Note: the PDK is modified. The flow below ran on IHP SG13G2 with a modified .lib file, in which the cells' delays, pin capacitances and power were randomly rescaled. The results are therefore not those of the original IHP SG13G2. The other PDK files (.lef, .gds, wire RC) are unchanged.

==> config.mk <==
export PLATFORM = ihp-sg13g2
export DESIGN_NAME = dmem_arbiter_flat
export DESIGN_NICKNAME = d
export VERILOG_FILES = /design/src/rtl/dmem_arb_pkg.sv /design/src/rtl/dmem_arbiter_if.sv /design/src/rtl/rr_pick2.sv /design/src/rtl/dmem_arbiter.sv /design/src/flat_wrapper.sv
export SDC_FILE = /design/constraint.sdc
export NUM_CORES = 1
export LEC_CHECK = 0
export BUFFER_PORTS_ARGS = -buffer_cell sg13g2_buf_2
export CAP_MARGIN = 20
export CORE_UTILIZATION = 51
export DETAILED_ROUTE_END_ITERATION = 8
export LIB_FILES = /design/modified/sg13g2_stdcell_typ_1p20V_25C.lib
export PLACE_DENSITY = 0.92
export SETUP_SLACK_MARGIN = 0.15
export SLEW_MARGIN = 5
export SYNTH_ARGS = -nofsm -noshare
export SYNTH_HDL_FRONTEND = slang
export SYNTH_SLANG_ARGS = --single-unit
==> constraint.sdc <==
create_clock -name clock -period 1 [get_ports clock]
set_input_delay 0 -clock clock [delete_from_list [all_inputs] [get_ports clock]]
set_output_delay 0 -clock clock [all_outputs]
set_load 0.02 [all_outputs]
==> src/rtl/dmem_arb_pkg.sv <==
// Shared types and constants for the two-master data-memory arbiter.
package dmem_arb_pkg;
  typedef enum logic [1:0] {
    IDLE   = 2'd0,
    ACCESS = 2'd1,
    WAIT   = 2'd2,
    RESP   = 2'd3
  } arb_state_e;

  localparam logic M0_ID      = 1'b0;
  localparam logic M1_ID      = 1'b1;
  localparam int   RD_LAT_MAX = 4;
endpackage

==> src/rtl/dmem_arbiter_if.sv <==
// Bundle of both requester ports and the RAM port; the arbiter takes the slave side.
interface dmem_arbiter_if #(
  parameter int AW = 32,
  parameter int DW = 32
);
  logic          m0_req;
  logic          m0_we;
  logic [AW-1:0] m0_addr;
  logic [DW-1:0] m0_wdata;
  logic [DW-1:0] m0_rdata;
  logic          m0_ack;
  logic          m0_stall;

  logic          m1_req;
  logic          m1_we;
  logic [AW-1:0] m1_addr;
  logic [DW-1:0] m1_wdata;
  logic [DW-1:0] m1_rdata;
  logic          m1_ack;

  logic          mem_en;
  logic          mem_we;
  logic [AW-1:0] mem_addr;
  logic [DW-1:0] mem_wdata;
  logic [DW-1:0] mem_rdata;

  modport slave (
    input  m0_req, m0_we, m0_addr, m0_wdata,
    output m0_rdata, m0_ack, m0_stall,
    input  m1_req, m1_we, m1_addr, m1_wdata,
    output m1_rdata, m1_ack,
    output mem_en, mem_we, mem_addr, mem_wdata,
    input  mem_rdata
  );

  modport master (
    output m0_req, m0_we, m0_addr, m0_wdata,
    input  m0_rdata, m0_ack, m0_stall,
    output m1_req, m1_we, m1_addr, m1_wdata,
    input  m1_rdata, m1_ack,
    input  mem_en, mem_we, mem_addr, mem_wdata,
    output mem_rdata
  );
endinterface

==> src/rtl/rr_pick2.sv <==
// Two-way round-robin chooser: a lone requester wins, a tie goes to the one not granted last.
module rr_pick2 (
  input  logic req0,
  input  logic req1,
  input  logic last,
  output logic gnt_id,
  output logic gnt_valid
);
  always_comb begin
    gnt_valid = req0 | req1;
    gnt_id    = (req0 & req1) ? ~last : req1;
  end
endmodule

==> src/rtl/dmem_arbiter.sv <==
// Serialises two requesters onto one single-port synchronous RAM with a req/ack handshake
// and read-latency wait states.
module dmem_arbiter
  import dmem_arb_pkg::*;
#(
  parameter int AW     = 32,
  parameter int DW     = 32,
  parameter int RD_LAT = 1
) (
  input  logic           clock,
  input  logic           reset,
  dmem_arbiter_if.slave  bus,
  output logic           busy,
  output logic           grant_id
);
  arb_state_e    state_q, state_d;
  logic          last_q, last_d;
  logic          gnt_q, gnt_d;
  logic [2:0]    cnt_q, cnt_d;
  logic          we_q, we_d;
  logic [AW-1:0] addr_q, addr_d;
  logic [DW-1:0] wdata_q, wdata_d;
  logic [DW-1:0] rdata_q, rdata_d;
  logic          pick_id, pick_valid;
  logic          resp;

  rr_pick2 u_pick (
    .req0      (bus.m0_req),
    .req1      (bus.m1_req),
    .last      (last_q),
    .gnt_id    (pick_id),
    .gnt_valid (pick_valid)
  );

  always_comb begin
    state_d = state_q;
    last_d  = last_q;
    gnt_d   = gnt_q;
    cnt_d   = cnt_q;
    we_d    = we_q;
    addr_d  = addr_q;
    wdata_d = wdata_q;
    rdata_d = rdata_q;
    case (state_q)
      IDLE: begin
        if (pick_valid) begin
          gnt_d   = pick_id;
          last_d  = pick_id;
          we_d    = pick_id ? bus.m1_we    : bus.m0_we;
          addr_d  = pick_id ? bus.m1_addr  : bus.m0_addr;
          wdata_d = pick_id ? bus.m1_wdata : bus.m0_wdata;
          rdata_d = '0;
          state_d = ACCESS;
        end
      end
      ACCESS: begin
        if (we_q) begin
          state_d = RESP;
        end else begin
          cnt_d   = 3'(RD_LAT - 1);
          state_d = WAIT;
        end
      end
      WAIT: begin
        // cnt reaches zero exactly RD_LAT cycles after the strobe
        if (cnt_q == 3'd0) begin
          rdata_d = bus.mem_rdata;
          state_d = RESP;
        end else begin
          cnt_d = cnt_q - 3'd1;
        end
      end
      RESP:    state_d = IDLE;
      default: state_d = IDLE;
    endcase
  end

  always_ff @(posedge clock) begin
    if (reset) begin
      state_q <= IDLE;
      last_q  <= M1_ID;
      gnt_q   <= M0_ID;
      cnt_q   <= '0;
    end else begin
      state_q <= state_d;
      last_q  <= last_d;
      gnt_q   <= gnt_d;
      cnt_q   <= cnt_d;
    end
  end

  always_ff @(posedge clock) begin
    we_q    <= we_d;
    addr_q  <= addr_d;
    wdata_q <= wdata_d;
    rdata_q <= rdata_d;
  end

  assign resp          = (state_q == RESP);
  assign bus.m0_ack    = resp & (gnt_q == M0_ID);
  assign bus.m1_ack    = resp & (gnt_q == M1_ID);
  assign bus.m0_rdata  = bus.m0_ack ? rdata_q : '0;
  assign bus.m1_rdata  = bus.m1_ack ? rdata_q : '0;
  assign bus.m0_stall  = bus.m0_req & ~bus.m0_ack;

  assign bus.mem_en    = (state_q == ACCESS);
  assign bus.mem_we    = bus.mem_en & we_q;
  assign bus.mem_addr  = bus.mem_en ? addr_q  : '0;
  assign bus.mem_wdata = bus.mem_en ? wdata_q : '0;

  assign busy     = (state_q != IDLE);
  assign grant_id = gnt_q;
endmodule

==> src/flat_wrapper.sv <==
// flat-port wrapper written by rule: the top's interface ports become plain ports
module dmem_arbiter_flat import dmem_arb_pkg::*;
#(
  parameter int AW     = 32,
  parameter int DW     = 32,
  parameter int RD_LAT = 1
)
  (clock, reset, busy, grant_id, bus_m0_req, bus_m0_we, bus_m0_addr, bus_m0_wdata, bus_m0_rdata, bus_m0_ack, bus_m0_stall, bus_m1_req, bus_m1_we, bus_m1_addr, bus_m1_wdata, bus_m1_rdata, bus_m1_ack, bus_mem_en, bus_mem_we, bus_mem_addr, bus_mem_wdata, bus_mem_rdata);
  dmem_arbiter_if #(.AW(AW), .DW(DW)) bus_i ();
  input  logic clock;
  input  logic reset;
  output logic busy;
  output logic grant_id;
  input wire logic [$bits(bus_i.m0_req)-1:0] bus_m0_req;
  input wire logic [$bits(bus_i.m0_we)-1:0] bus_m0_we;
  input wire logic [$bits(bus_i.m0_addr)-1:0] bus_m0_addr;
  input wire logic [$bits(bus_i.m0_wdata)-1:0] bus_m0_wdata;
  output wire logic [$bits(bus_i.m0_rdata)-1:0] bus_m0_rdata;
  output wire logic [$bits(bus_i.m0_ack)-1:0] bus_m0_ack;
  output wire logic [$bits(bus_i.m0_stall)-1:0] bus_m0_stall;
  input wire logic [$bits(bus_i.m1_req)-1:0] bus_m1_req;
  input wire logic [$bits(bus_i.m1_we)-1:0] bus_m1_we;
  input wire logic [$bits(bus_i.m1_addr)-1:0] bus_m1_addr;
  input wire logic [$bits(bus_i.m1_wdata)-1:0] bus_m1_wdata;
  output wire logic [$bits(bus_i.m1_rdata)-1:0] bus_m1_rdata;
  output wire logic [$bits(bus_i.m1_ack)-1:0] bus_m1_ack;
  output wire logic [$bits(bus_i.mem_en)-1:0] bus_mem_en;
  output wire logic [$bits(bus_i.mem_we)-1:0] bus_mem_we;
  output wire logic [$bits(bus_i.mem_addr)-1:0] bus_mem_addr;
  output wire logic [$bits(bus_i.mem_wdata)-1:0] bus_mem_wdata;
  input wire logic [$bits(bus_i.mem_rdata)-1:0] bus_mem_rdata;
  assign bus_i.m0_req = bus_m0_req;
  assign bus_i.m0_we = bus_m0_we;
  assign bus_i.m0_addr = bus_m0_addr;
  assign bus_i.m0_wdata = bus_m0_wdata;
  assign bus_m0_rdata = bus_i.m0_rdata;
  assign bus_m0_ack = bus_i.m0_ack;
  assign bus_m0_stall = bus_i.m0_stall;
  assign bus_i.m1_req = bus_m1_req;
  assign bus_i.m1_we = bus_m1_we;
  assign bus_i.m1_addr = bus_m1_addr;
  assign bus_i.m1_wdata = bus_m1_wdata;
  assign bus_m1_rdata = bus_i.m1_rdata;
  assign bus_m1_ack = bus_i.m1_ack;
  assign bus_mem_en = bus_i.mem_en;
  assign bus_mem_we = bus_i.mem_we;
  assign bus_mem_addr = bus_i.mem_addr;
  assign bus_mem_wdata = bus_i.mem_wdata;
  assign bus_i.mem_rdata = bus_mem_rdata;
  dmem_arbiter #(.AW(AW), .DW(DW), .RD_LAT(RD_LAT)) u_core (.clock(clock), .reset(reset), .bus(bus_i), .busy(busy), .grant_id(grant_id));
endmodule
==> ihp-sg13g2_excerpts/config.mk <==
# From ihp-sg13g2/config.mk (excerpt)
# The design's config.mk overrides what is set with ?=.
export DONT_USE_CELLS += \
sg13g2_lgcp_1 \
sg13g2_sighold \
sg13g2_slgcp_1 \
sg13g2_dfrbp_2
export IO_PLACER_V ?= Metal2
export IO_PLACER_H ?= Metal3
export CORE_MARGIN ?= 17.5
export PLACE_DENSITY ?= 0.65
export MIN_ROUTING_LAYER    ?= Metal2
export MAX_ROUTING_LAYER    ?= Metal5
==> ihp-sg13g2_excerpts/tech.lef <==
# From ihp-sg13g2/lef/sg13g2_tech.lef (excerpt)
LAYER Metal2
  TYPE ROUTING ;
  DIRECTION VERTICAL ;
  PITCH 0.48 ;
  WIDTH 0.20 ;
END Metal2
LAYER Metal3
  TYPE ROUTING ;
  DIRECTION HORIZONTAL ;
  PITCH 0.42 ;
  WIDTH 0.20 ;
END Metal3
LAYER Metal4
  TYPE ROUTING ;
  DIRECTION VERTICAL ;
  PITCH 0.48 ;
  WIDTH 0.20 ;
END Metal4
LAYER Metal5
  TYPE ROUTING ;
  DIRECTION HORIZONTAL ;
  PITCH 0.42 ;
  WIDTH 0.20 ;
END Metal5
# From ihp-sg13g2/lef/sg13g2_stdcell.lef (excerpt)
SITE CoreSite
  CLASS CORE ;
  SIZE 0.48 BY 3.78 ;
END CoreSite
==> ihp-sg13g2_excerpts/setRC.tcl <==
# From ihp-sg13g2/setRC.tcl (excerpt)
# Resistance in kohm and capacitance in pF, per um of wire. Final timing uses extracted values instead.
set_layer_rc -layer Metal2 -resistance 2.53519E-03 -capacitance 1.69121E-04
set_layer_rc -layer Metal3 -resistance 1.54329E-03 -capacitance 1.82832E-04
set_layer_rc -layer Metal4 -resistance 6.31424E-04 -capacitance 1.66454E-04
set_layer_rc -layer Metal5 -resistance 6.84051E-04 -capacitance 8.57431E-05
set_wire_rc -signal -resistance 2.07259E-03 -capacitance 1.73072E-04
set_wire_rc -clock -resistance 2.48603E-03 -capacitance 1.44812E-04
==> ihp-sg13g2_excerpts/modified/cells.lib <==
/* modified .lib: these are not the original PDK's values */
/* An excerpt, not the whole library; the values are the modified ones that the flow read. It holds,
   for a selection of cell families, the type with the most total area after synthesis of run 1. It
   also covers part of the worst setup path after synthesis of run 1. Delay tables are given for
   some arcs of that path, cut to the rows and columns near its slews and loads. Of an arc's
   conditions, only those that set its delay on the path are kept. Further tables are examples, with
   their first few index points only. Other cells, attributes and tables are omitted. */
/* /design/modified/sg13g2_stdcell_typ_1p20V_25C.lib (modified) */
library (sg13g2_stdcell_typ_1p20V_25C) {
  delay_model : table_lookup;
  capacitive_load_unit (1,pf);
  leakage_power_unit : "1pW";
  time_unit : "1ns";
  voltage_unit : "1V";
  nom_voltage : 1.2;
  power_lut_template (POWER_7x7ds1) {
    variable_1 : input_transition_time;
    variable_2 : total_output_net_capacitance;
  }
  lu_table_template (TIMING_DELAY_7x7ds1) {
    variable_1 : input_net_transition;
    variable_2 : total_output_net_capacitance;
  }
  power_lut_template (passive_POWER_7x1ds1) {
    variable_1 : input_transition_time;
  }
  cell (sg13g2_a21oi_1) {
    area : 9.072;
    cell_leakage_power : 69.831;
    pin (Y) {
      direction : "output";
      function : "!((A1*A2)+B1)";
      timing () {
        related_pin : "A1";
        timing_sense : negative_unate;
        timing_type : combinational;
        cell_rise (TIMING_DELAY_7x7ds1) {
          index_1 ("0.0186, 0.0966, 0.174");
          index_2 ("0.001, 0.0234");
          values ( \
            "0.0511321, 0.194786", \
            "0.0791861, 0.230167", \
            "0.0945429, 0.259913" \
          );
        }
      }
      internal_power () {
        related_pin : "B1";
        rise_power (POWER_7x7ds1) {
          index_1 ("0.0186, 0.0966, 0.174");
          index_2 ("0.001, 0.0234, 0.039");
          values ( \
            "0.00127877, 0.00153391, 0.00151038", \
            "0.00124488, 0.00139201, 0.00141939", \
            "0.00133269, 0.00134835, 0.00138228" \
          );
        }
      }
    }
    pin (A1) {
      direction : "input";
      capacitance : 0.00412907;
    }
    pin (A2) {
      direction : "input";
      capacitance : 0.0041778;
    }
    pin (B1) {
      direction : "input";
      capacitance : 0.00394326;
    }
  }
  cell (sg13g2_and2_1) {
    area : 9.072;
    cell_leakage_power : 92.1987;
    pin (X) {
      direction : "output";
      function : "(A*B)";
      timing () {
        related_pin : "A";
        timing_sense : positive_unate;
        timing_type : combinational;
        cell_rise (TIMING_DELAY_7x7ds1) {
          index_1 ("0.0186, 0.0966, 0.174");
          index_2 ("0.001, 0.0234");
          values ( \
            "0.0749162, 0.152643", \
            "0.111291, 0.190117", \
            "0.13516, 0.21492" \
          );
        }
      }
      internal_power () {
        related_pin : "B";
        rise_power (POWER_7x7ds1) {
          index_1 ("0.0186, 0.0966");
          index_2 ("0.001, 0.0234");
          values ( \
            "0.0061981, 0.00651733", \
            "0.00600255, 0.00628832" \
          );
        }
      }
    }
    pin (A) {
      direction : "input";
      capacitance : 0.0030765;
    }
    pin (B) {
      direction : "input";
      capacitance : 0.00306871;
    }
  }
  cell (sg13g2_buf_16) {
    area : 45.36;
    pin (X) {
      direction : "output";
      function : "A";
      timing () {
        related_pin : "A";
        timing_sense : positive_unate;
        timing_type : combinational;
        cell_fall (TIMING_DELAY_7x7ds1) {
          index_1 ("0.0186, 0.0966");
          index_2 ("0.001, 0.3744");
          values ( \
            "0.0403987, 0.0829184", \
            "0.0641005, 0.107448" \
          );
        }
      }
    }
    pin (A) {
      direction : "input";
      capacitance : 0.0209714;
    }
  }
  cell (sg13g2_buf_2) {
    area : 9.072;
    cell_leakage_power : 163.391;
    pin (X) {
      direction : "output";
      function : "A";
    }
    pin (A) {
      direction : "input";
      capacitance : 0.00322169;
    }
  }
  cell (sg13g2_buf_4) {
    area : 14.5152;
    pin (X) {
      direction : "output";
      function : "A";
      timing () {
        related_pin : "A";
        timing_sense : positive_unate;
        timing_type : combinational;
        cell_fall (TIMING_DELAY_7x7ds1) {
          index_1 ("0.0186, 0.0966, 0.174");
          index_2 ("0.001, 0.0936, 0.156");
          values ( \
            "0.0399645, 0.0810534, 0.103718", \
            "0.0639009, 0.105635, 0.1284", \
            "0.079696, 0.122765, 0.14551" \
          );
        }
      }
    }
    pin (A) {
      direction : "input";
      capacitance : 0.00455364;
    }
  }
  cell (sg13g2_buf_8) {
    area : 23.5872;
    pin (X) {
      direction : "output";
      function : "A";
      timing () {
        related_pin : "A";
        timing_sense : positive_unate;
        timing_type : combinational;
        cell_fall (TIMING_DELAY_7x7ds1) {
          index_1 ("0.0186, 0.0966, 0.174");
          index_2 ("0.001, 0.1872, 0.312");
          values ( \
            "0.0403461, 0.0822938, 0.105153", \
            "0.0641267, 0.106849, 0.129747", \
            "0.0799597, 0.124067, 0.146974" \
          );
        }
      }
    }
    pin (A) {
      direction : "input";
      capacitance : 0.0105359;
    }
  }
  cell (sg13g2_dfrbpq_1) {
    area : 48.9888;
    cell_leakage_power : 479.885;
    pin (Q) {
      direction : "output";
      function : "IQ";
      timing () {
        related_pin : "CLK";
        timing_sense : non_unate;
        timing_type : rising_edge;
        cell_fall (TIMING_DELAY_7x7ds1) {
          index_1 ("0.0186, 0.0966");
          index_2 ("0.0234, 0.039");
          values ( \
            "0.217483, 0.25348", \
            "0.256727, 0.292867" \
          );
        }
      }
    }
    pin (CLK) {
      direction : "input";
      capacitance : 0.00340671;
      internal_power () {
        rise_power (passive_POWER_7x1ds1) {
          index_1 ("0.0186, 0.0966, 0.174");
          values ( \
            "0.0086165, 0.00831519, 0.00833578" \
          );
        }
      }
    }
    pin (D) {
      direction : "input";
      capacitance : 0.00174613;
    }
    pin (RESET_B) {
      direction : "input";
      capacitance : 0.00625659;
    }
    ff (IQ,IQN) {
      clear : "RESET_B'";
      clocked_on : "CLK";
      next_state : "D";
    }
  }
  cell (sg13g2_inv_1) {
    area : 5.4432;
    cell_leakage_power : 38.432;
    pin (Y) {
      direction : "output";
      function : "!(A)";
      timing () {
        related_pin : "A";
        timing_sense : negative_unate;
        timing_type : combinational;
        cell_rise (TIMING_DELAY_7x7ds1) {
          index_1 ("0.0186, 0.0966");
          index_2 ("0.001, 0.0234, 0.039");
          values ( \
            "0.0228268, 0.0942356, 0.142232", \
            "0.0442151, 0.141391, 0.1913" \
          );
        }
      }
    }
    pin (A) {
      direction : "input";
      capacitance : 0.00278143;
    }
  }
  cell (sg13g2_mux2_1) {
    area : 18.144;
    cell_leakage_power : 145.34;
    pin (X) {
      direction : "output";
      function : "(!S*A0)+(S*A1)";
      timing () {
        related_pin : "S";
        timing_sense : negative_unate;
        timing_type : combinational;
        when : "(A0 * !A1)";
        cell_rise (TIMING_DELAY_7x7ds1) {
          index_1 ("0.0186, 0.0966");
          index_2 ("0.001, 0.0234, 0.039");
          values ( \
            "0.127118, 0.203284, 0.251336", \
            "0.163749, 0.24003, 0.288097" \
          );
        }
      }
    }
    pin (A0) {
      direction : "input";
      capacitance : 0.00350349;
    }
    pin (A1) {
      direction : "input";
      capacitance : 0.00363461;
    }
    pin (S) {
      direction : "input";
      capacitance : 0.00636339;
    }
  }
  cell (sg13g2_nand2_1) {
    area : 7.2576;
    cell_leakage_power : 84.4954;
    pin (Y) {
      direction : "output";
      function : "!(A*B)";
    }
    pin (A) {
      direction : "input";
      capacitance : 0.00412688;
    }
    pin (B) {
      direction : "input";
      capacitance : 0.00425871;
    }
  }
  cell (sg13g2_nand3b_1) {
    area : 12.7008;
    pin (Y) {
      direction : "output";
      function : "!(!A_N*B*C)";
      timing () {
        related_pin : "C";
        timing_sense : negative_unate;
        timing_type : combinational;
        cell_fall (TIMING_DELAY_7x7ds1) {
          index_1 ("0.0966, 0.174");
          index_2 ("0.001, 0.0234");
          values ( \
            "0.0605074, 0.161135", \
            "0.0723703, 0.17965" \
          );
        }
      }
    }
    pin (A_N) {
      direction : "input";
      capacitance : 0.00317826;
    }
    pin (B) {
      direction : "input";
      capacitance : 0.00425152;
    }
    pin (C) {
      direction : "input";
      capacitance : 0.00427547;
    }
  }
  cell (sg13g2_nor3_1) {
    area : 9.072;
    cell_leakage_power : 59.903;
    pin (Y) {
      direction : "output";
      function : "!(A+B+C)";
    }
    pin (A) {
      direction : "input";
      capacitance : 0.00334219;
    }
    pin (B) {
      direction : "input";
      capacitance : 0.00335471;
    }
    pin (C) {
      direction : "input";
      capacitance : 0.00321762;
    }
  }
  cell (sg13g2_nor3_2) {
    area : 16.3296;
    pin (Y) {
      direction : "output";
      function : "!(A+B+C)";
      timing () {
        related_pin : "A";
        timing_sense : negative_unate;
        timing_type : combinational;
        cell_rise (TIMING_DELAY_7x7ds1) {
          index_1 ("0.0186, 0.0966, 0.174");
          index_2 ("0.001, 0.0468, 0.078");
          values ( \
            "0.0593473, 0.233336, 0.350055", \
            "0.0806568, 0.25659, 0.373731", \
            "0.0933087, 0.275067, 0.392242" \
          );
        }
      }
    }
    pin (A) {
      direction : "input";
      capacitance : 0.00639326;
    }
    pin (B) {
      direction : "input";
      capacitance : 0.0063845;
    }
    pin (C) {
      direction : "input";
      capacitance : 0.00618475;
    }
  }
  cell (sg13g2_o21ai_1) {
    area : 9.072;
    cell_leakage_power : 107.644;
    pin (Y) {
      direction : "output";
      function : "!((A1+A2)*B1)";
      timing () {
        related_pin : "A1";
        timing_sense : negative_unate;
        timing_type : combinational;
        cell_rise (TIMING_DELAY_7x7ds1) {
          index_1 ("0.0186, 0.0966, 0.174");
          index_2 ("0.001, 0.0234, 0.039");
          values ( \
            "0.0715204, 0.239281, 0.354153", \
            "0.102023, 0.273954, 0.389129", \
            "0.121856, 0.303629, 0.419225" \
          );
        }
      }
    }
    pin (A1) {
      direction : "input";
      capacitance : 0.00360756;
    }
    pin (A2) {
      direction : "input";
      capacitance : 0.00357444;
    }
    pin (B1) {
      direction : "input";
      capacitance : 0.0034343;
    }
  }
  cell (sg13g2_or3_1) {
    area : 12.7008;
    cell_leakage_power : 92.6615;
    pin (X) {
      direction : "output";
      function : "(A+B+C)";
      timing () {
        related_pin : "A";
        timing_sense : positive_unate;
        timing_type : combinational;
        cell_rise (TIMING_DELAY_7x7ds1) {
          index_1 ("0.0186, 0.0966");
          index_2 ("0.001, 0.0234");
          values ( \
            "0.0387338, 0.0793182", \
            "0.0632652, 0.104086" \
          );
        }
      }
    }
    pin (A) {
      direction : "input";
      capacitance : 0.00332061;
    }
    pin (B) {
      direction : "input";
      capacitance : 0.00323537;
    }
    pin (C) {
      direction : "input";
      capacitance : 0.00307594;
    }
  }
  cell (sg13g2_tiehi) {
    area : 7.2576;
    cell_leakage_power : 51.0982;
    pin (L_HI) {
      direction : "output";
      function : "1";
    }
  }
  cell (sg13g2_xnor2_1) {
    area : 14.5152;
    cell_leakage_power : 99.3312;
    pin (Y) {
      direction : "output";
      function : "!(A^B)";
      timing () {
        related_pin : "A";
        timing_sense : non_unate;
        timing_type : combinational;
        cell_rise (TIMING_DELAY_7x7ds1) {
          index_1 ("0.0186, 0.0966");
          index_2 ("0.001, 0.0234, 0.039");
          values ( \
            "0.042429, 0.145404, 0.215551", \
            "0.0639115, 0.170495, 0.240926" \
          );
        }
      }
    }
    pin (A) {
      direction : "input";
      capacitance : 0.0075332;
    }
    pin (B) {
      direction : "input";
      capacitance : 0.00681834;
    }
  }
}
Results with the modified .lib:
Cells and area after synthesis of run 1, for the excerpt's cell types
{ "synth_cell_usage": {"columns": ["lib_cell", "n", "area_um2"], "rows": [
  ["dfrbpq_1", 104, 5094.8],
  ["a21oi_1", 165, 1496.9],
  ["and2_1", 163, 1478.7],
  ["o21ai_1", 69, 626.0],
  ["mux2_1", 33, 598.8],
  ["buf_2", 46, 417.3],
  ["nor3_1", 32, 290.3],
  ["buf_4", 13, 188.7],
  ["buf_8", 8, 188.7],
  ["inv_1", 34, 185.1],
  ["buf_16", 1, 45.4],
  ["nand2_1", 5, 36.3],
  ["nor3_2", 1, 16.3],
  ["xnor2_1", 1, 14.5],
  ["nand3b_1", 1, 12.7],
  ["or3_1", 1, 12.7],
  ["tiehi", 1, 7.3],
  ["other types (14)", 114, 1353.5],
  ["all cells", 792, 12063.9]
]} }

Slew, load and delay along the worst setup path after synthesis of run 1
OpenSTA, ideal clock, no wires.
{ "synth_launch": {"path_kind": "register to register", "launch_clock_arrival_ns": 0.0000} }
{ "synth_path_arcs": {"columns": ["lib_cell", "pins", "edges", "in_slew_ns", "fanout", "output_load_pF", "cell_delay_ns", "out_arrival_ns"], "rows": [
  ["dfrbpq_1", "CLK->Q", "rise->fall", 0.0000, 2, 0.0267, 0.2157, 0.2157],
  ["buf_16", "A->X", "fall->fall", 0.0920, 10, 0.0403, 0.0673, 0.2829],
  ["nor3_2", "A->Y", "fall->rise", 0.0166, 3, 0.0133, 0.1057, 0.3886],
  ["nand3b_1", "C->Y", "rise->fall", 0.1041, 1, 0.0044, 0.0768, 0.4654],
  ["buf_4", "A->X", "fall->fall", 0.0486, 6, 0.0500, 0.0711, 0.5365],
  ["buf_8", "A->X", "fall->fall", 0.0337, 10, 0.0630, 0.0590, 0.5955],
  ["mux2_1", "S->X", "fall->rise", 0.0251, 1, 0.0017, 0.1327, 0.7282]
]} }
{ "synth_path_end": {"arrival_ns": 0.7282, "required_time_ns": 0.8756, "slack_ns": 0.1475} }

Results with the modified .lib:
==> flow_metrics.env, run 1 <==
export IMPL_finalSetupViolations=30
export IMPL_hold_ws_ns=-0.002234
export IMPL_synthesis_area_mm2=0.01206
export IMPL_maxCapViolCount=0
export IMPL_clkLatencyLatePin_ns=0.20
export IMPL_yosys_top_cells_count="a21oi_1 (165), and2_1 (163), dfrbpq_1 (104), o21ai_1 (69), a221oi_1 (66)"
export IMPL_portBuffers=300
export IMPL_required_ns=1.02
export IMPL_start_kind="register"
export IMPL_avgSynthCellArea_um2=15.23
export IMPL_layout_setup_ws_ns=-0.1288
export IMPL_initial_core_util=0.5211
export IMPL_min_path_cells=3
export IMPL_area_delta_synth_final_pct=70.04
export IMPL_place_hpwl_um=28590
export IMPL_finalNetCount=1590
export IMPL_cp_arrival_ns=1.15
export IMPL_violations="negative hold slack, max-fanout violations, negative setup slack"
export IMPL_status="finished with violations"
export IMPL_cp_end_kind="register"
export IMPL_use_metal3=0.2257
export IMPL_rr_endpoint="u_core.wdata_q[2]"
export IMPL_clkTransAtPathRegs_ns=0.02
export IMPL_rsz0062_at_grt="true"
export IMPL_final_core_util=0.8861
export IMPL_layout_min_cycle_time_ns=1.129
export IMPL_ys_top_cells_by_area="dfrbpq_1 (42%), a21oi_1 (12%), and2_1 (12%), a221oi_1 (7.9%), o21ai_1 (5.2%)"
export IMPL_antenna_found_initial=0
export IMPL_tightestPinTransition_ns=0.2777
export IMPL_netlist_area_leader_share=0.4223
export IMPL_clock_path_buffers=2
export IMPL_yosysMostFrequentCell="a21oi_1"
export IMPL_clockRootBuffer="buf_8"
export IMPL_wl_per_cell_um=38.42
export IMPL_max_slew_margin=0.8893
export IMPL_max_freq_mhz=885.9
export IMPL_grt_max_degree=17
export IMPL_die_area_mm2=0.03565
export IMPL_fin_skew_ns=0.005329
export IMPL_fillCellCount=558
export IMPL_synth_ff_type="dfrbpq_1"
export IMPL_final_antenna_net_count=0
export IMPL_gp_congestion=0.6275
export IMPL_n_antenna_cell=0
export IMPL_design_power_total_mw=19.38
export IMPL_critPathKind="register to register"
export IMPL_place_area_mm2=0.01591
export IMPL_ys_seq_elements=104
export IMPL_min_path_type="input pin to register"
export IMPL_cts_num_sinks=104
export IMPL_slew_viol_final=0
export IMPL_r2r_slack_ns=-0.13
export IMPL_setup_tns_ns=-0.7746
export IMPL_cts_buffers=17
export IMPL_grt_pass1_wl_um=71570
export IMPL_ys_seq_area_frac=0.4223
export IMPL_fp_coreArea_mm2=0.02315
export IMPL_use_metal2=0.4815
export IMPL_synth_top_area_cell="dfrbpq_1"
export IMPL_p_leak_nw=375.3
export IMPL_post_route_drc_count=0
export IMPL_critPathMaxFanout=6
export IMPL_via_per_inst=7.005
export IMPL_grt_total_usage=0.1812
export IMPL_routed_wl_um=54940
export IMPL_vias=10020
export IMPL_grt_pass1_vias=8870
export IMPL_fin_area_mm2=0.02051
export IMPL_drt_iter0_drc=1386
export IMPL_grt_busiest_layer="Metal2"
export IMPL_power_density_mw_per_mm2=944.7
export IMPL_dr_pass1_iters=5
export IMPL_cts_tree="built"
export IMPL_std_cell_rows=40
export IMPL_yosys_warnings=1
export IMPL_die_y_um=188.8
export IMPL_die_w_um=188.8
export IMPL_hold_viol=1
export IMPL_period_share=1.129
export IMPL_ys_types=31
export IMPL_gr_total_overflow=0
export IMPL_finalNonFillerCells=1430
export IMPL_dp_cells=1257
export IMPL_min_to="u_core.addr_q[17]"
export IMPL_rr_worst_depth=8
export IMPL_hold_start="bus_m0_addr[17]"
export IMPL_reg2reg_from="u_core.state_q[0]"
export IMPL_htree_num_levels=4
export IMPL_synthCells=792
export IMPL_drive_above_1_share=0.3748
export IMPL_n_tap_cell=0
export IMPL_drv_fanout=1
export IMPL_grtUsagemetal4=0.05347
export IMPL_num_io_pins=301
export IMPL_peakVddDrop_v=0.01373
export IMPL_dp_slack_ns=0.02468
[timing repair]
| action | CTS | global route |
|---|---|---|
| setup endpoints to repair | 229 | 234 |
| pin swaps | 80 | 32 |
| hold endpoints to repair | 92 | 0 |
| hold buffers | 89 | 0 |
| setup buffers | 37 | 22 |
| gates resized for setup | 186 | 66 |
[layout make-up]
type	count	area, um2	area share
clock buffers	25	821.9	0.04007
inverters	37	217.7	0.01061
multi-input cells	554	6133	0.2990
flip-flops and latches	104	5102	0.2487
tie cells	104	754.8	0.03679
repair buffers	606	7484	0.3649
[per-layer routing]
layer / routed length [um] / vias to the layer above
Metal1: - / 4060
Metal5: 230 / -
Metal4: 10570 / 45
Metal3: 19360 / 1187
Metal2: 24770 / 4725
[worst max-delay path by stage]
stage                           start  slack, ns                  to
floorplan           u_core.state_q[0]       0.17  u_core.rdata_q[10]
global placement    u_core.state_q[1]       0.08  u_core.rdata_q[28]
detailed placement  u_core.state_q[1]       0.02  u_core.wdata_q[17]
CTS                 u_core.state_q[0]       0.06    bus_m1_rdata[24]
global route        u_core.state_q[0]      -0.20   u_core.wdata_q[2]
finish              u_core.state_q[0]      -0.13   u_core.wdata_q[2]
[critical path, stage by stage, from the launching register on]
cell	delay (ns)
dfrbpq_2	0.19
buf_2	0.06
nor2_2	0.07
buf_2	0.08
inv_8	0.05
buf_4	0.06
buf_8	0.05
a221oi_1	0.17
a21oi_1	0.22
[sequential cells by signal, indices dropped and copies added (netlist names)]
register	cells
u_core.state_q	2
u_core.cnt_q	3
u_core.wdata_q	32
u_core.we_q	1
u_core.grant_id	1
u_core.last_q	1
u_core.addr_q	32
u_core.rdata_q	32
[cell usage in the layout, fill, tap and decap left out, drive strengths merged]
master and count:
buf 542, nand2 6, and4 1, nand2b 1, and3 1, and2 163
a21oi 165, nand3 3, inv 37, nor2b 2, mux2 33, nor3 33
xnor2 1, or3 1, nand3b 1, or2 1, dfrbpq 104, dlygate4sd3 89
nand4 1, tiehi 104, a221oi 66, nor2 6, o21ai 69
[report_power, final]
part	total, mW	internal, mW	switching, mW
Clock	3.04	1.42	1.62
Sequential	7.42	6.39	1.02
Combinational	8.92	3.09	5.83
[cell families (layout without fill, tap and decap cells)]
kind of cell | Yosys count | after routing | share of synthesized area
other cells | 1 | 104 | 0.0006016
flops | 104 | 104 | 0.4223
xor+xnor | 1 | 1 | 0.001203
simple gates | 220 | 220 | 0.1663
compound gates | 300 | 300 | 0.2554
buf+inv | 133 | 668 | 0.1045
mux | 33 | 33 | 0.04963
(Power assumes the default switching activity.)
==> inputs of run 2 (changes only) <==
--- a/config.mk
+++ b/config.mk
@@ -12,6 +12,7 @@
 export LIB_FILES = /design/modified/sg13g2_stdcell_typ_1p20V_25C.lib
 export PLACE_DENSITY = 0.92
 export SETUP_SLACK_MARGIN = 0.15
+export SKIP_LAST_GASP = 1
 export SLEW_MARGIN = 5
 export SYNTH_ARGS = -nofsm -noshare
 export SYNTH_HDL_FRONTEND = slang
Results with the modified .lib:
==> run 2 against run 1 <==
Compared with the run above:
- the flow still finishes with violations (negative hold slack, max-fanout violations, negative setup slack)
- highest routed layer unchanged
- register-to-register slack improved by 0.04 ns
- fmax increased by 3.9%
- utilization about the same
- non-clock buffer count unchanged
- via count decreased by 1.3%
- cell area about the same
- sequential share of layout area about the same
- global-route usage unchanged
- worst hold slack improved by 0.0011 ns
- final cell count unchanged
- power about the same
==> flow_metrics.env, run 2 (synthesis results as in run 1) <==
export IMPL_status="finished with violations"
export IMPL_violations="negative hold slack, max-fanout violations, negative setup slack"
export IMPL_final_antenna_net_count=0
export IMPL_period_share=1.086
export IMPL_grt_pass1_vias=8870
export IMPL_cts_num_sinks=104
export IMPL_wl_metal3_um=19380
export IMPL_grt_total_usage=0.1812
export IMPL_clock_path_buffers=2
export IMPL_cp_end_kind="register"
export IMPL_vias=9883
export IMPL_rsz0062_at_grt="true"
export IMPL_cts_tree="built"
export IMPL_tightestPinTransition_ns=0.2908
export IMPL_clkTransAtPathRegs_ns=0.02
export IMPL_power_frac_seq=0.382
export IMPL_slowest_stage="a21oi_1"
export IMPL_cts_buffers=17
export IMPL_layout_min_cycle_time_ns=1.086
export IMPL_dp_slack_ns=0.02468
export IMPL_finalNetCount=1590
export IMPL_crit_chain="buf_2 -> nor2_2 -> buf_2 -> inv_8 -> buf_4 -> buf_8 -> a221oi_1 -> a21oi_1"
export IMPL_clkLatencyLatePin_ns=0.20
export IMPL_die_area_mm2=0.03565
export IMPL_gp_congestion=0.6275
export IMPL_layout_setup_ws_ns=-0.08635
export IMPL_max_slew_margin=0.8840
export IMPL_die_w_um=188.8
export IMPL_wl_metal2_um=25080
export IMPL_clkPwrFrac=0.157
export IMPL_hold_viol=1
export IMPL_fin_skew_ns=0.004951
export IMPL_n_tap_cell=0
export IMPL_peakVddDrop_v=0.01400
export IMPL_drt_iter0_drc=1277
export IMPL_grt_max_degree=17
export IMPL_p_leak_nw=373.5
export IMPL_p_comb_frac=0.461
export IMPL_area_delta_synth_final_pct=69.98
export IMPL_hold_ws_ns=-0.001101
export IMPL_antenna_found_initial=0
export IMPL_drv_fanout=1
export IMPL_required_ns=1.03
export IMPL_power_density_mw_per_mm2=945.3
export IMPL_portBuffers=300
export IMPL_slew_viol_final=0
export IMPL_htree_num_levels=4
export IMPL_critPathKind="register to register"
export IMPL_grt_pass1_wl_um=71570
export IMPL_layout_commonest_cell="buf_2"
export IMPL_p_switching_mw=8.484
export IMPL_metal4_length_um=10580
export IMPL_design_power_total_mw=19.38
export IMPL_layout_common_cells="buf_2 (339), and2_1 (161), a21oi_1 (132)"
export IMPL_clockRootBuffer="buf_8"
export IMPL_dr_pass1_iters=5
export IMPL_hold_start="bus_m0_addr[17]"
export IMPL_critPathMaxFanout=6
export IMPL_n_antenna_cell=0
export IMPL_cp_arrival_ns=1.12
export IMPL_wl_per_cell_um=38.64
export IMPL_start_kind="register"
export IMPL_finalNonFillerCells=1430
export IMPL_num_io_pins=301
export IMPL_drive_above_1_share=0.3734
export IMPL_die_y_um=188.8
export IMPL_sw_frac_of_total=0.4377
export IMPL_max_freq_mhz=920.5
export IMPL_gr_total_overflow=0
export IMPL_internal_power_mw=10.90
export IMPL_via_per_inst=6.911
export IMPL_finalSetupViolations=36
export IMPL_min_path_type="input pin to register"
export IMPL_cp_common_cell="buf_2"
export IMPL_std_cell_rows=40
export IMPL_maxCapViolCount=0
export IMPL_post_route_drc_count=0
export IMPL_fp_coreArea_mm2=0.02315
export IMPL_dp_cells=1257
export IMPL_top_regs="u_core.addr_q: 32 flops, u_core.rdata_q: 32 flops, u_core.wdata_q: 32 flops"
export IMPL_initial_core_util=0.5211
export IMPL_max_stage_delay_ns=0.20
export IMPL_place_hpwl_um=28590
export IMPL_reg2reg_from="u_core.state_q[0]"
export IMPL_routed_wl_um=55260
export IMPL_cp_startpoint="u_core.state_q[0]"
==> run 2: cell types whose count changed in the layout (fill, tap and decap cells not counted) <==
cell	delta
buf_1	+1
buf_2	-1
a21oi_2	-1
a21oi_1	+1
==> run 2: area by class of cell <==
cell class,instances,area (um2)
fill,570,2645
inverter,37,217.7
timing repair buffer,606,7483
sequential,104,5102
clock buffer,25,821.9
multi-input combinational,554,6127
tie,104,754.8
==> run 2: final timing paths <==
check / end / cells after the start / slack, ns
setup / recovery: u_core.wdata_q[2] / 8 / -0.09
hold / removal: u_core.addr_q[17] / 3 / -0.001
setup reg to reg: u_core.wdata_q[2] / 8 / -0.09
hold reg to reg: u_core.addr_q[10] / 2 / 0.32
==> run 2: what timing repair did <==
action	in CTS	in global routing
setup buffers	37	22
gates resized for setup	186	64
setup endpoints to repair	229	234
hold endpoints to repair	92	0
pin swaps	80	32
hold buffers	89	0
==> run 2: worst max-delay path: cells and delay by family (launching register included) <==
kind	cells	cell delay [ns]
buffers and inverters	5	0.30
AND/OR/NAND/NOR	1	0.07
flip-flops	1	0.19
AO/OA/AOI/OAI	2	0.36
==> run 2: layer usage <==
| metal | track usage | part of all wire |
|---|---|---|
| Metal3 | 0.2257 | 0.35 |
| Metal5 | 0.0008808 | 0.0040 |
| Metal2 | 0.4815 | 0.45 |
| Metal4 | 0.05347 | 0.19 |
==> run 2: per-stage QoR <==
stage | TNS, ns | utilization | area (um2)
final | -1.011 | 0.8857 | 20510
after global routing | -5.848 | 0.8857 | 20510
after CTS | 0 | 0.8553 | 19800
after detailed placement | 0 | 0.6873 | 15910
after global placement | 0 | 0.6873 | 15910
after floorplan | 0 | - | 12810
==> run 2: power by group through the flow <==
stage | clock network, mW | registers, mW | logic (mW)
final | 3.04 | 7.41 | 8.94
after global routing | 3.16 | 7.50 | 9.37
after CTS | 2.93 | 7.22 | 7.34
after detailed placement | 0 | 7.17 | 5.65
after global placement | 0 | 7.12 | 5.46
after floorplan | 0 | 6.89 | 3.99
==> inputs of run 3 (changes only) <==
--- a/config.mk
+++ b/config.mk
@@ -11,7 +11,7 @@
 export DETAILED_ROUTE_END_ITERATION = 8
 export LIB_FILES = /design/modified/sg13g2_stdcell_typ_1p20V_25C.lib
 export PLACE_DENSITY = 0.92
-export SETUP_SLACK_MARGIN = 0.15
+export SETUP_SLACK_MARGIN = 0.2
 export SKIP_LAST_GASP = 1
 export SLEW_MARGIN = 5
 export SYNTH_ARGS = -nofsm -noshare
Results with the modified .lib:
==> run 3 against run 2 <==
Compared with the run above:
- the flow still finishes with violations (negative hold slack, max-fanout violations, negative setup slack)
- via count increased by 9.5%
- non-clock buffer count increased by 40
- register-to-register slack got worse by 0.02 ns
- routed wire length increased by 15%
==> flow_metrics.env, run 3 (synthesis results as in run 1) <==
export IMPL_grt_total_usage=0.1860
export IMPL_critPathKind="register to register"
export IMPL_fp_coreArea_mm2=0.02315
export IMPL_gr_total_overflow=0
export IMPL_ff_latch_area_mm2=0.005102
export IMPL_layout_setup_ws_ns=-0.1028
export IMPL_max_freq_mhz=906.8
export IMPL_hold_viol=1
export IMPL_fin_skew_ns=0.007915
export IMPL_antenna_found_initial=0
export IMPL_portBuffers=300
export IMPL_fillCellCount=337
export IMPL_wl_metal3_um=21080
export IMPL_rsz0062_at_grt="true"
export IMPL_status="finished with violations"
export IMPL_final_antenna_net_count=0
export IMPL_n_antenna_cell=0
export IMPL_area_delta_synth_final_pct=84.13
export IMPL_clockRootBuffer="buf_8"
export IMPL_routed_wl_um=63350
export IMPL_gp_congestion=0.6276
export IMPL_hold_ws_ns=-0.003587
export IMPL_htree_num_levels=4
export IMPL_cp_end_kind="register"
export IMPL_post_route_drc_count=0
export IMPL_drive_above_1_share=0.4083
export IMPL_vias=10820
export IMPL_layout_min_cycle_time_ns=1.103
export IMPL_cts_buffers=17
export IMPL_std_cell_rows=40
export IMPL_fin_area_mm2=0.02221
export IMPL_cts_num_sinks=104
export IMPL_clkTransAtPathRegs_ns=0.02
export IMPL_finalSetupViolations=16
export IMPL_violations="negative hold slack, max-fanout violations, negative setup slack"
export IMPL_finalNonFillerCells=1477
export IMPL_place_hpwl_um=28960
export IMPL_grt_pass1_vias=9115
export IMPL_drv_fanout=1
export IMPL_drt_iter0_drc=1518
export IMPL_cts_tree="built"
export IMPL_die_area_mm2=0.03565
export IMPL_power_density_mw_per_mm2=954.7
export IMPL_die_w_um=188.8
export IMPL_min_path_type="input pin to register"
export IMPL_via_per_inst=7.324
export IMPL_dp_slack_ns=0.02576
export IMPL_cp_arrival_ns=1.13
export IMPL_finalNetCount=1630
export IMPL_slew_viol_final=0
export IMPL_grt_pass1_wl_um=73610
export IMPL_clkLatencyLatePin_ns=0.20
export IMPL_required_ns=1.03
export IMPL_dp_cells=1266
export IMPL_die_y_um=188.8
export IMPL_period_share=1.103
export IMPL_place_area_mm2=0.01602
export IMPL_top_regs="u_core.addr_q: 32 flops, u_core.rdata_q: 32 flops, u_core.wdata_q: 32 flops"
export IMPL_num_io_pins=301
export IMPL_maxCapViolCount=0
export IMPL_multi_input_area_mm2=0.006303
export IMPL_critPathMaxFanout=5
export IMPL_wl_metal2_um=27820
export IMPL_initial_core_util=0.5211
export IMPL_metal4_length_um=14230
export IMPL_wl_per_cell_um=42.89
export IMPL_layout_commonest_cell="buf_2"
export IMPL_clock_path_buffers=2
export IMPL_p_leak_nw=341.2
export IMPL_n_tap_cell=0
export IMPL_max_slew_margin=0.8697
export IMPL_tightestPinTransition_ns=0.3268
export IMPL_start_kind="register"
export IMPL_grt_max_degree=17
export IMPL_peakVddDrop_v=0.03367
export IMPL_dr_pass1_iters=5
export IMPL_layout_common_cells="buf_2 (344), and2_1 (156), tiehi (104)"
run 3: routing by layer:
metal   share of wire  up-vias  track usage
Metal5         0.0034        -            0
Metal4           0.22       56      0.04959
Metal3           0.33     1489       0.2270
Metal2           0.44     5136       0.5069
Metal1              -     4136            -
run 3: path summary, 6_finish.rpt:
kind	startpoint	endpoint	slack (ns)	cells after the start
max	u_core.last_q	u_core.addr_q[16]	-0.10	6
min	bus_m0_addr[10]	u_core.addr_q[10]	-0.004	3
max reg2reg	u_core.last_q	u_core.addr_q[16]	-0.10	6
min reg2reg	u_core.addr_q[3]	u_core.addr_q[3]	0.33	2
run 3: timing repair:
item                                   CTS  global route
pin swaps                               90            42
endpoints found under the hold margin   93             0
setup endpoints to repair              235           237
gates cloned                             0             0
gates resized for setup                268           113
hold buffers                            90             0
setup buffers                           50            39
run 3: power breakdown:
part           internal, mW  switching, mW  total [mW]
clock                  1.47           1.74        3.21
combinational          3.81           6.73        10.5
sequential             6.39           1.07        7.46
run 3: per-stage QoR:
step / power, mW / setup TNS [ns] / util
5_1_grt: 21.76 / -2.827 / 0.9595
3_5_place_dp: 12.90 / 0 / 0.6919
4_1_cts: 18.57 / 0 / 0.9029
6_report: 21.21 / -0.6315 / 0.9595
3_3_place_gp: 12.62 / 0 / 0.6919
2_1_floorplan: 10.87 / 0 / -
run 3: worst max-delay path, cell delays in order, from the launching register on:
cell and delay (ns):
dfrbpq_2 0.21, and2_2 0.13, buf_8 0.06, buf_2 0.05
buf_2 0.05, o21ai_1 0.22, a21oi_1 0.21
run 3: final cells by class:
cell class / instances / share of cell area
timing repair buffer: 646 / 0.4027
multi-input combinational: 554 / 0.2838
sequential: 104 / 0.2297
clock buffer: 32 / 0.03929
tie: 104 / 0.03398
inverter: 37 / 0.01062
